### src/rtl/flowstate_update.sv
// Flowstate update stage: assigns per-flow sequence numbers to matched TX descriptors,
// writes the incremented flowstate back to the RAM and forwards it across the RAW window.
module flowstate_update #(
  parameter int FLOWSTATE_WIDTH = 32,
  parameter int ADDR_WIDTH      = 10,
  parameter int SEQ_WIDTH       = 24,
  parameter int CNT_WIDTH       = 32
) (
  input  logic                       clk,
  input  logic                       rst,
  input  logic                       s_mat_hit,
  input  logic [FLOWSTATE_WIDTH-1:0] s_mat_value,
  input  logic [ADDR_WIDTH-1:0]      s_mat_addr,
  input  logic                       s_mat_valid,
  output logic                       s_mat_ready,
  output logic                       m_tx_hit,
  output logic [SEQ_WIDTH-1:0]       m_tx_seq,
  output logic [ADDR_WIDTH-1:0]      m_tx_addr,
  output logic                       m_tx_valid,
  input  logic                       m_tx_ready,
  output logic [FLOWSTATE_WIDTH-1:0] bcd_flowstate_out,
  output logic [ADDR_WIDTH-1:0]      bcd_addr_out,
  output logic                       bcd_valid_out,
  input  logic                       csr_wr_in,
  input  logic                       stat_clr,
  output logic [CNT_WIDTH-1:0]       hit_cnt,
  output logic [CNT_WIDTH-1:0]       miss_cnt
);

  logic                       accept;
  logic                       fwd_hit;
  logic                       upd_en;
  logic [FLOWSTATE_WIDTH-1:0] eff_value;
  logic [FLOWSTATE_WIDTH-1:0] upd_value;
  logic [SEQ_WIDTH-1:0]       next_seq;

  logic                       fwd_valid;
  logic [ADDR_WIDTH-1:0]      fwd_addr;
  logic [FLOWSTATE_WIDTH-1:0] fwd_value;

  assign s_mat_ready = m_tx_ready | ~m_tx_valid;
  assign accept      = s_mat_valid & s_mat_ready;

  // The RAM read for this descriptor may predate the last broadcast; prefer the forwarded copy.
  always_comb begin
    fwd_hit   = fwd_valid && (fwd_addr == s_mat_addr);
    eff_value = fwd_hit ? fwd_value : s_mat_value;
    upd_en    = accept && s_mat_hit && eff_value[FLOWSTATE_WIDTH-1];
    next_seq  = eff_value[SEQ_WIDTH-1:0] + SEQ_WIDTH'(1);
    upd_value = eff_value;
    upd_value[SEQ_WIDTH-1:0] = next_seq;
  end

  always_ff @(posedge clk) begin
    if (!rst) begin
      m_tx_valid <= 1'b0;
      m_tx_hit   <= 1'b0;
      m_tx_seq   <= '0;
      m_tx_addr  <= '0;
    end else if (accept) begin
      m_tx_valid <= 1'b1;
      m_tx_hit   <= upd_en;
      m_tx_seq   <= upd_en ? eff_value[SEQ_WIDTH-1:0] : '0;
      m_tx_addr  <= s_mat_addr;
    end else if (m_tx_ready) begin
      m_tx_valid <= 1'b0;
    end
  end

  // Broadcast is a single-cycle write pulse, never stretched by downstream backpressure.
  always_ff @(posedge clk) begin
    if (!rst) begin
      bcd_valid_out     <= 1'b0;
      bcd_flowstate_out <= '0;
      bcd_addr_out      <= '0;
    end else begin
      bcd_valid_out <= upd_en;
      if (upd_en) begin
        bcd_flowstate_out <= upd_value;
        bcd_addr_out      <= s_mat_addr;
      end
    end
  end

  // A fresh update outranks a CSR write in the RAM, so the load wins over the invalidate.
  always_ff @(posedge clk) begin
    if (!rst) begin
      fwd_valid <= 1'b0;
      fwd_addr  <= '0;
      fwd_value <= '0;
    end else if (upd_en) begin
      fwd_valid <= 1'b1;
      fwd_addr  <= s_mat_addr;
      fwd_value <= upd_value;
    end else if (csr_wr_in) begin
      fwd_valid <= 1'b0;
    end
  end

  always_ff @(posedge clk) begin
    if (!rst || stat_clr) begin
      hit_cnt  <= '0;
      miss_cnt <= '0;
    end else if (accept) begin
      if (upd_en) hit_cnt  <= hit_cnt + CNT_WIDTH'(1);
      else        miss_cnt <= miss_cnt + CNT_WIDTH'(1);
    end
  end

endmodule
### config.mk
export PLATFORM = asap7
export DESIGN_NAME = flowstate_update
export DESIGN_NICKNAME = d
export VERILOG_FILES = /design/src/rtl/flowstate_update.sv
export SDC_FILE = /design/constraint.sdc
export NUM_CORES = 1
export LEC_CHECK = 0
export BUFFER_PORTS_ARGS = -buffer_cell BUFx2_ASAP7_75t_R
export CORE_ASPECT_RATIO = 1.2
export CORE_MARGIN = 1
export CORE_UTILIZATION = 40
export CORNER = BC
export CTS_BUF_LIST = BUFx16f_ASAP7_75t_R
export CTS_CLUSTER_DIAMETER = 5
export DETAILED_ROUTE_END_ITERATION = 12
export PLACE_DENSITY = 0.61
export SYNTH_ARGS = -nofsm -noshare
export SYNTH_HDL_FRONTEND = slang
export SYNTH_SLANG_ARGS = --single-unit
### constraint.sdc
# times in ps, capacitances in fF
create_clock -name clk -period 720 [get_ports clk]
set_clock_uncertainty 15 [all_clocks]
set_input_delay 144 -clock clk [delete_from_list [all_inputs] [get_ports clk]]
set_output_delay 144 -clock clk [all_outputs]
set_load 5 [all_outputs]
==> results.sh, run 1 <==
export IMPL_ctsResizeCount=0
export IMPL_n_antenna_cell=0
export IMPL_yosysSeqAreaShare_pct=35.7
export IMPL_hpwl_um=2220
export IMPL_cpPeakStageDelay_ps=69
export IMPL_wl_m4_um=274
export IMPL_grt_pass1_wl_um=4550
export IMPL_dieArea_um2=367
export IMPL_critical_path_class="in -> reg"
export IMPL_hold_viol=0
export IMPL_rrSetupSlack_ps=294
export IMPL_cp_slowest_cell="AO22x1"
export IMPL_min_from="m_tx_seq[2]"
export IMPL_grt_overflow=0
export IMPL_crit_arrival_ps=512
export IMPL_root_buffer="BUFx16f"
export IMPL_worst_pin_slew_ps=168
export IMPL_drt_m2_wl_um=1100
export IMPL_gp_congestion=0.572
export IMPL_crit_family="simple AND/OR/NAND/NOR gates"
export IMPL_clkSlewWorstSetupHoldPaths_ps=10
export IMPL_synthCells=952
export IMPL_drt_drc_violations_left=0
export IMPL_rsz0062_at_grt="no"
export IMPL_drv_slew=0
export IMPL_tns_ps=0
export IMPL_layout_min_cycle_time_ps=491
export IMPL_critPathBufInv=2
export IMPL_cts_hold_buf=0
export IMPL_die_h_um=20.8
export IMPL_maxCapViolations=0
export IMPL_yosys_warnings=1
export IMPL_drtAntennaViolNets=0
export IMPL_vias_per_cell=7.34
export IMPL_rr_startpoint="fwd_addr[7]"
export IMPL_cts_tree="built"
export IMPL_num_vias=9296
export IMPL_async_flop_share_pct=0
export IMPL_start_util_pct=40.5
export IMPL_crit_fanout=30
export IMPL_synthFlopType="DFFHQNx1"
export IMPL_p_leak_nw=90.4
export IMPL_hold_path_class="reg -> reg"
export IMPL_crit_path_cell_trace="BUFx2 -> XOR2x2 -> AND3x1 -> AND3x1 -> AO22x1 -> BUFx3 -> AND4x1 -> AND4x1 -> AO211x2"
export IMPL_dr_wl_m3_um=1480
export IMPL_drtIter0Drc=218
export IMPL_post_drt_wl_per_cell_um=2.34
export IMPL_status="completed"
export IMPL_cp_depth=9
export IMPL_required_ps=741
export IMPL_synth_nets=1001
export IMPL_maxSlewHeadroom_pct=47.4
export IMPL_max_freq_mhz=2040
export IMPL_cts_made_buffers=17
export IMPL_drt_wl_total_um=2960
export IMPL_hold_end="m_tx_seq[2]"
export IMPL_r2r_end="fwd_value[18]"
export IMPL_port_buffers=192
export IMPL_std_cell_rows=69
export IMPL_grt_max_degree=61
export IMPL_grt_pass1_vias=8703
export IMPL_io_pins=193
export IMPL_ys_types=40
export IMPL_worst_hold_slack_ps=20.9
export IMPL_insertion_delay_ps=48
export IMPL_final_cells=1266
export IMPL_finalSetupViolCount=0
export IMPL_start_kind="input pin"
export IMPL_fin_crit_sh_pct=68.1
export IMPL_nets=1165
export IMPL_die_x_um=17.7
export IMPL_avgSynthCellArea_um2=0.124
export IMPL_layout_setup_ws_ps=229
export IMPL_htree_num_levels=4
export IMPL_synth_area_um2=118
export IMPL_pre_cts_ws_ps=180
export IMPL_clock_path_buffers=2
export IMPL_first_pass_iters=4
export IMPL_irDropWorstVdd_v=0.00305
export IMPL_nFillCells=1599
export IMPL_cts_sinks=144
export IMPL_dp_cells=1235
export IMPL_worst_r2r_cell_count=8
export IMPL_track_usage_pct=9.77
export IMPL_synthToLayoutAreaGrowth_pct=18.3
export IMPL_synth_seq_cells=144
export IMPL_drive_gt1_share_pct=38.0
export IMPL_hold_path_cell_count=1
export IMPL_power_density_nw_per_um2=5760
export IMPL_worstSetupEndpointType="flop"
export IMPL_postCtsSetupBuffers=0
export IMPL_fp_coreArea_um2=291
-- layer usage --
| metal | up-vias | global-route usage (%) | part of all wire [%] |
|---|---|---|---|
| M1 | 3633 | - | - |
| M2 | 5014 | 20.9 | 37 |
| M3 | 515 | 20.0 | 50 |
| M4 | 134 | 3.73 | 9.3 |
| M5 | 0 | 2.91 | 3.8 |
| M6 | 0 | 0 | 0 |
| M7 | - | 0 | 0 |
-- power by group --
part / internal (mW) / switching (mW) / total [mW]
registers: 0.313 / 0.00494 / 0.318
clock network: 0.247 / 0.145 / 0.392
logic: 0.0375 / 0.0541 / 0.0917
total: 0.597 / 0.204 / 0.801
-- cells in the mapped netlist, types with 6 or more instances --
library cell | number | area share, %
OR2x2 | 33 | 2.5
AOI22x1 | 7 | 0.87
OR4x1 | 32 | 2.8
AO22x1 | 10 | 1.1
AND2x2 | 43 | 3.2
OAI21x1 | 14 | 1.4
INVx1 | 160 | 5.9
AOI21x1 | 20 | 2.0
AND4x1 | 25 | 2.2
AO21x1 | 50 | 3.7
OA211x2 | 45 | 4.5
AO31x2 | 12 | 2.4
AND3x1 | 71 | 5.3
DFFHQNx1 | 144 | 36
OR3x1 | 38 | 2.8
AND5x1 | 10 | 0.99
AO32x1 | 10 | 0.99
OAI22x1 | 6 | 0.74
NOR2x1 | 22 | 1.6
XNOR2x2 | 30 | 4.1
OR5x1 | 20 | 2.0
NAND2x1 | 42 | 3.1
BUFx2 | 50 | 3.1
NAND3x1 | 6 | 0.82
XOR2x2 | 10 | 1.4
OA21x2 | 9 | 0.78
-- area by class of cell --
type	count	area, um2	share of cell area, %
well taps	138	4.02	2.89
clock inverters	12	0.802	0.576
multi-input cells	594	64.6	46.4
inverters	160	7.00	5.03
repair buffers	199	14.6	10.5
flip-flops and latches	144	42.0	30.2
clock buffers	19	6.09	4.38
-- per-stage QoR --
step	total power [mW]	instance area, um2	utilization, %
floorplan	0.396	118	-
CTS	0.806	139	47.9
finish	0.801	139	47.9
global route	0.819	139	47.9
detailed placement	0.418	132	45.5
global placement	0.418	132	45.5
-- flip-flops by register name, summed over array words and instances (netlist names) --
name           cells
bcd_valid_out      1
fwd_addr          10
fwd_valid          1
fwd_value         32
hit_cnt           32
m_tx_addr         10
m_tx_hit           1
m_tx_seq          24
m_tx_valid         1
miss_cnt          32
-- cell usage in the layout (no fill, tap or decap), types with 25 or more instances in the layout --
cell type / n
OA211x2: 45
OR3x1: 38
AND2x2: 43
XNOR2x2: 30
AND3x1: 71
DFFHQNx1: 144
AO21x1: 50
NAND2x1: 42
OR4x1: 32
BUFx2: 192
OR2x2: 33
AND4x1: 25
INVx1: 162
-- cell families after synthesis --
logic type / after synthesis / synth area share, %
compound gates: 197 / 20.5
simple gates: 357 / 28.9
flops: 144 / 35.7
buf+inv: 214 / 9.39
xor+xnor: 40 / 5.45
-- worst max-delay path by stage --
stage / slack, ps / end / start
2_1_floorplan: 309 / hit_cnt[4] / s_mat_addr[3]
3_3_place_gp: 184 / fwd_value[18] / s_mat_addr[5]
3_5_place_dp: 180 / fwd_value[18] / s_mat_addr[5]
4_1_cts: 231 / fwd_value[18] / s_mat_addr[5]
5_1_grt: 223 / fwd_value[18] / s_mat_addr[5]
6_report: 229 / fwd_value[18] / s_mat_addr[5]
Note: power is estimated with default switching activity, not from simulation.
==> run 2, diff against run 1 <==
==> constraint.sdc (replaced) <==
# times in ps, capacitances in fF
create_clock -name clk -period 470 [get_ports clk]
set_clock_uncertainty 15 [all_clocks]
set_input_delay 94 -clock clk [delete_from_list [all_inputs] [get_ports clk]]
set_output_delay 94 -clock clk [all_outputs]
set_load 5 [all_outputs]
==> run 2 against run 1 <==
Register-to-register slack worse by 200 ps. Non-clock buffer count is 10 higher. Setup slack got worse by 140 ps. Total power grew 53%. Clock power rose by 52%. Hold slack is essentially flat. Die area did not move. Global-route usage decreased by 0.071 points. Count of clock-buffer cells in the layout shrank 1. Critical path type unchanged.
==> results.sh, run 2 (synthesized netlist as in run 1, its figures left out) <==
export IMPL_drtAntennaViolNets=0
export IMPL_grt_overflow=0
export IMPL_start_util_pct=40.5
export IMPL_required_ps=496
export IMPL_power_mw=1.23
export IMPL_final_cells=1276
export IMPL_dp_cells=1245
export IMPL_hold_path_cell_count=1
export IMPL_finalSetupViolCount=0
export IMPL_layout_common_cells="BUFx2 (192), INVx1 (161), DFFHQNx1 (144)"
export IMPL_rsz0062_at_grt="no"
export IMPL_critical_path_class="in -> reg"
export IMPL_crit_fanout=20
export IMPL_vias_per_cell=7.33
export IMPL_die_h_um=20.8
export IMPL_nFillCells=1562
export IMPL_seq_area_um2=42.0
export IMPL_postCtsSetupBuffers=0
export IMPL_drive_gt1_share_pct=38.7
export IMPL_worst_r2r_cell_count=8
export IMPL_ctsResizeCount=0
export IMPL_drtIter0Drc=206
export IMPL_first_pass_iters=4
export IMPL_worst_pin_slew_ps=160
export IMPL_insertion_delay_ps=51
export IMPL_synthToLayoutAreaGrowth_pct=19.1
export IMPL_cpPeakStageDelay_ps=58
export IMPL_status="completed"
export IMPL_crit_family="simple AND/OR/NAND/NOR gates"
export IMPL_power_density_nw_per_um2=8740
export IMPL_dieArea_um2=367
export IMPL_clkSlewWorstSetupHoldPaths_ps=10
export IMPL_drt_drc_violations_left=0
export IMPL_cts_hold_buf=0
export IMPL_fin_crit_sh_pct=81.8
export IMPL_rr_startpoint="fwd_addr[3]"
export IMPL_min_from="m_tx_seq[5]"
export IMPL_critPathBufInv=2
export IMPL_p_leak_nw=91.4
export IMPL_hpwl_um=2240
export IMPL_maxSlewHeadroom_pct=50.0
export IMPL_post_route_util_pct=48.2
export IMPL_std_cell_rows=69
export IMPL_multi_input_area_um2=64.6
export IMPL_max_freq_mhz=2600
export IMPL_grt_max_degree=61
export IMPL_hold_end="m_tx_seq[5]"
export IMPL_die_x_um=17.7
export IMPL_grt_pass1_wl_um=4500
export IMPL_tns_ps=0
export IMPL_cts_sinks=144
export IMPL_hold_viol=0
export IMPL_hold_path_class="reg -> reg"
export IMPL_clock_path_buffers=2
export IMPL_grt_pass1_vias=8720
export IMPL_nets=1175
export IMPL_maxCapViolations=0
export IMPL_worst_hold_slack_ps=20.9
export IMPL_track_usage_pct=9.70
export IMPL_cp_slowest_cell="AO22x1"
export IMPL_layout_min_cycle_time_ps=385
export IMPL_r2r_end="m_tx_seq[3]"
export IMPL_htree_num_levels=4
export IMPL_root_buffer="BUFx16f"
export IMPL_reg_top3="fwd_value x32, hit_cnt x32, miss_cnt x32"
export IMPL_worstSetupEndpointType="flop"
export IMPL_rrSetupSlack_ps=95
export IMPL_num_vias=9350
export IMPL_gp_congestion=0.573
export IMPL_drt_wl_total_um=2980
export IMPL_n_antenna_cell=0
export IMPL_cts_tree="built"
export IMPL_drv_slew=0
export IMPL_final_common_cell="BUFx2"
export IMPL_port_buffers=192
export IMPL_post_drt_wl_per_cell_um=2.33
export IMPL_irDropWorstVdd_v=0.00523
export IMPL_cts_made_buffers=17
export IMPL_fp_coreArea_um2=291
export IMPL_io_pins=193
export IMPL_crit_arrival_ps=411
export IMPL_start_kind="input pin"
export IMPL_crit_path_cell_trace="BUFx2 -> XNOR2x2 -> OR4x1 -> OR3x1 -> AO22x1 -> NAND2x2 -> INVx1 -> OA21x2 -> AO21x1"
run 2: cell types whose count changed in the layout (fill, tap and decap cells not counted):
cell	before	now
BUFx16f	19	18
BUFx3	7	17
CKINVDCx5p33	0	1
INVx1	162	161
INVx2	6	3
INVx3	2	3
INVx5	1	3
INVx6	1	2
run 2: cell type report:
class	instances	share of cell area, %
Clock buffer	18	4.12
Clock inverter	13	0.926
Inverter	160	4.99
Multi-Input combinational cell	594	46.1
Sequential cell	144	30.0
Tap cell	138	2.87
Timing Repair Buffer	209	11.0
run 2: power by group:
group / switching (mW) / internal, mW / leakage (nW)
sequential: 0.00773 / 0.479 / 23.6
combinational: 0.0833 / 0.0582 / 61.1
clock: 0.232 / 0.365 / 6.67
total: 0.323 / 0.903 / 91.4
run 2: worst register-to-register path: cells and delay by family (launching register included):
family	cells	stage delay [ps]
AO/OA/AOI/OAI	3	93
flip-flops	1	56
XOR/XNOR	1	30
AND/OR/NAND/NOR	3	145
buffers and inverters	1	30
run 2: metrics by stage:
stage / instance area (um2) / worst slack (ps)
floorplan: 118 / 109
global placement: 133 / 46.2
detailed placement: 133 / 41.0
CTS: 140 / 96.0
global route: 140 / 76.8
finish: 140 / 85.4
run 2: how the worst max path moves through the flow:
stage | from | endpoint | slack [ps] | depth (start not counted)
2_1_floorplan | s_mat_addr[3] | hit_cnt[4] | 109 | 10
3_3_place_gp | s_mat_addr[3] | m_tx_seq[3] | 46 | 9
3_5_place_dp | s_mat_addr[3] | m_tx_seq[3] | 41 | 9
4_1_cts | s_mat_addr[3] | m_tx_seq[3] | 96 | 9
5_1_grt | s_mat_addr[3] | m_tx_seq[3] | 77 | 9
6_report | s_mat_addr[3] | m_tx_seq[3] | 85 | 9
run 2: routing by layer:
layer / vias to the layer above / wire length, um / global-route usage [%]
M7: - / 0 / 0
M6: 0 / 0 / 0
M5: 0 / 106 / 2.61
M4: 125 / 301 / 3.96
M3: 560 / 1490 / 20.1
M2: 5012 / 1080 / 20.4
M1: 3653 / - / -
==> run 3, diff against run 2 <==
--- a/config.mk
+++ b/config.mk
@@ -13,7 +13,7 @@
 export CTS_BUF_LIST = BUFx16f_ASAP7_75t_R
 export CTS_CLUSTER_DIAMETER = 5
 export DETAILED_ROUTE_END_ITERATION = 12
-export PLACE_DENSITY = 0.61
+export PLACE_DENSITY = 0.63
 export SYNTH_ARGS = -nofsm -noshare
 export SYNTH_HDL_FRONTEND = slang
 export SYNTH_SLANG_ARGS = --single-unit
==> constraint.sdc (replaced) <==
# times in ps, capacitances in fF
create_clock -name clk -period 320 [get_ports clk]
set_clock_uncertainty 15 [all_clocks]
set_input_delay 64 -clock clk [delete_from_list [all_inputs] [get_ports clk]]
set_output_delay 64 -clock clk [all_outputs]
set_load 5 [all_outputs]
==> run 3 against run 2 <==
Critical path depth decreased by 2. Sequential power increased by 47%. Combinational power increased by 63%. First-iteration DRC count decreased by 10%. Global-route usage increased by 0.31 points. Cell count increased by 4.6%. Wire length increased by 1.7%. Register-to-register slack got worse by 88 ps. Non-clock buffer count increased by 60. Largest power group unchanged.
==> results.sh, run 3 (synthesized netlist as in run 1, its figures left out) <==
export IMPL_die_h_um=20.8
export IMPL_worst_r2r_cell_count=7
export IMPL_worst_hold_slack_ps=18.6
export IMPL_max_freq_mhz=3190
export IMPL_cp_depth=7
export IMPL_tns_ps=0
export IMPL_power_mw=1.85
export IMPL_cts_made_buffers=17
export IMPL_r2r_end="miss_cnt[30]"
export IMPL_rrSetupSlack_ps=6
export IMPL_rsz0062_at_grt="no"
export IMPL_root_buffer="BUFx16f"
export IMPL_grt_overflow=0
export IMPL_track_usage_pct=10.0
export IMPL_layout_setup_ws_ps=6.24
export IMPL_reg_top3="fwd_value x32, hit_cnt x32, miss_cnt x32"
export IMPL_drv_slew=0
export IMPL_grt_pass1_wl_um=4640
export IMPL_drive_gt1_share_pct=41.9
export IMPL_rr_startpoint="miss_cnt[3]"
export IMPL_vias_per_cell=7.18
export IMPL_maxSlewHeadroom_pct=64.8
export IMPL_critPathCapture="miss_cnt[30]"
export IMPL_port_buffers=192
export IMPL_irDropWorstVdd_v=0.00739
export IMPL_postCtsSetupBuffers=0
export IMPL_cts_tree="built"
export IMPL_required_ps=340
export IMPL_clkSlewWorstSetupHoldPaths_ps=10
export IMPL_drtIter0Drc=185
export IMPL_synthToLayoutAreaGrowth_pct=24.6
export IMPL_wl_m4_um=287
export IMPL_p_leak_nw=100
export IMPL_final_common_cell="BUFx2"
export IMPL_start_util_pct=40.5
export IMPL_dr_wl_m3_um=1540
export IMPL_maxCapViolations=0
export IMPL_fp_coreArea_um2=291
export IMPL_drtAntennaViolNets=0
export IMPL_hold_path_class="in -> reg"
export IMPL_min_from="s_mat_valid"
export IMPL_crit_arrival_ps=334
export IMPL_first_pass_iters=4
export IMPL_pre_cts_ws_ps=-7.13
export IMPL_drt_m2_wl_um=1100
export IMPL_critPathBufInv=0
export IMPL_worstSetupEndpointType="flop"
export IMPL_start_kind="flop"
export IMPL_layout_min_cycle_time_ps=314
export IMPL_worst_pin_slew_ps=113
export IMPL_crit_family="simple AND/OR/NAND/NOR gates"
export IMPL_fin_crit_sh_pct=98.1
export IMPL_num_vias=9584
export IMPL_io_pins=193
export IMPL_post_route_util_pct=50.4
export IMPL_cp_slowest_cell="OR4x1"
export IMPL_clock_path_buffers=2
export IMPL_cpPeakStageDelay_ps=50
export IMPL_grt_pass1_vias=9002
export IMPL_die_x_um=17.7
export IMPL_gp_congestion=0.568
export IMPL_cts_sinks=144
export IMPL_insertion_delay_ps=50
export IMPL_cts_hold_buf=0
export IMPL_n_antenna_cell=0
export IMPL_nets=1235
export IMPL_layout_common_cells="BUFx2 (192), INVx1 (160), DFFHQNx1 (144)"
export IMPL_power_density_nw_per_um2=12600
export IMPL_drt_drc_violations_left=0
export IMPL_finalSetupViolCount=0
export IMPL_drt_wl_total_um=3030
export IMPL_dieArea_um2=367
export IMPL_crit_path_cell_trace="OR5x1 -> OR4x2 -> OR3x2 -> OR5x1 -> OR4x1 -> OR4x1 -> NAND2x1"
export IMPL_grt_max_degree=54
export IMPL_critical_path_class="reg -> reg"
export IMPL_startpoint="miss_cnt[3]"
export IMPL_status="completed"
export IMPL_hold_viol=0
export IMPL_post_drt_wl_per_cell_um=2.27
export IMPL_htree_num_levels=4
export IMPL_ctsResizeCount=0
export IMPL_hpwl_um=2320
export IMPL_crit_fanout=9
export IMPL_std_cell_rows=69
run 3: changes by cell type in the layout (fill, tap and decap cells not counted), sizes merged:
cell	delta
INV	-2
BUF	+62
CKINVDC	-1
run 3: area by class of cell:
cell class	instances	area, um2
sequential	144	42.0
inverter	160	7.00
multi-input combinational	594	64.7
fill	1563	144
clock inverter	10	0.642
tap	138	4.02
clock buffer	20	6.42
timing repair buffer	269	21.8
run 3: tightest hold or removal path, cell delays in order:
cell and delay, ps:
BUFx2 13, INVx1 7, AOI21x1 7
run 3: where the power goes:
group	switching, mW	internal, mW
clock	0.324	0.579
combinational	0.128	0.103
sequential	0.0104	0.704
total	0.463	1.39
run 3: layer usage:
metal / GRT usage, % / part of all wire [%] / vias to the layer above
M7: 0 / 0 / -
M5: 2.98 / 3.4 / 0
M1: - / - / 3772
M4: 3.36 / 9.5 / 116
M6: 0 / 0 / 0
M3: 21.2 / 51 / 539
M2: 21.0 / 36 / 5157
run 3: per-stage QoR:
stage	area [um2]	std cells
after CTS	147	1335
after global placement	140	1305
after floorplan	118	952
after global routing	147	1335
final	147	1335
after detailed placement	140	1305
run 3: worst min path at each step:
stage	to	slack, ps	depth (start not counted)
finish	m_tx_valid	19	3
global route	m_tx_valid	18	3
CTS	fwd_value[24]	9	2
detailed placement	m_tx_seq[4]	20	1
global placement	m_tx_seq[4]	21	1
floorplan	m_tx_seq[0]	19	1
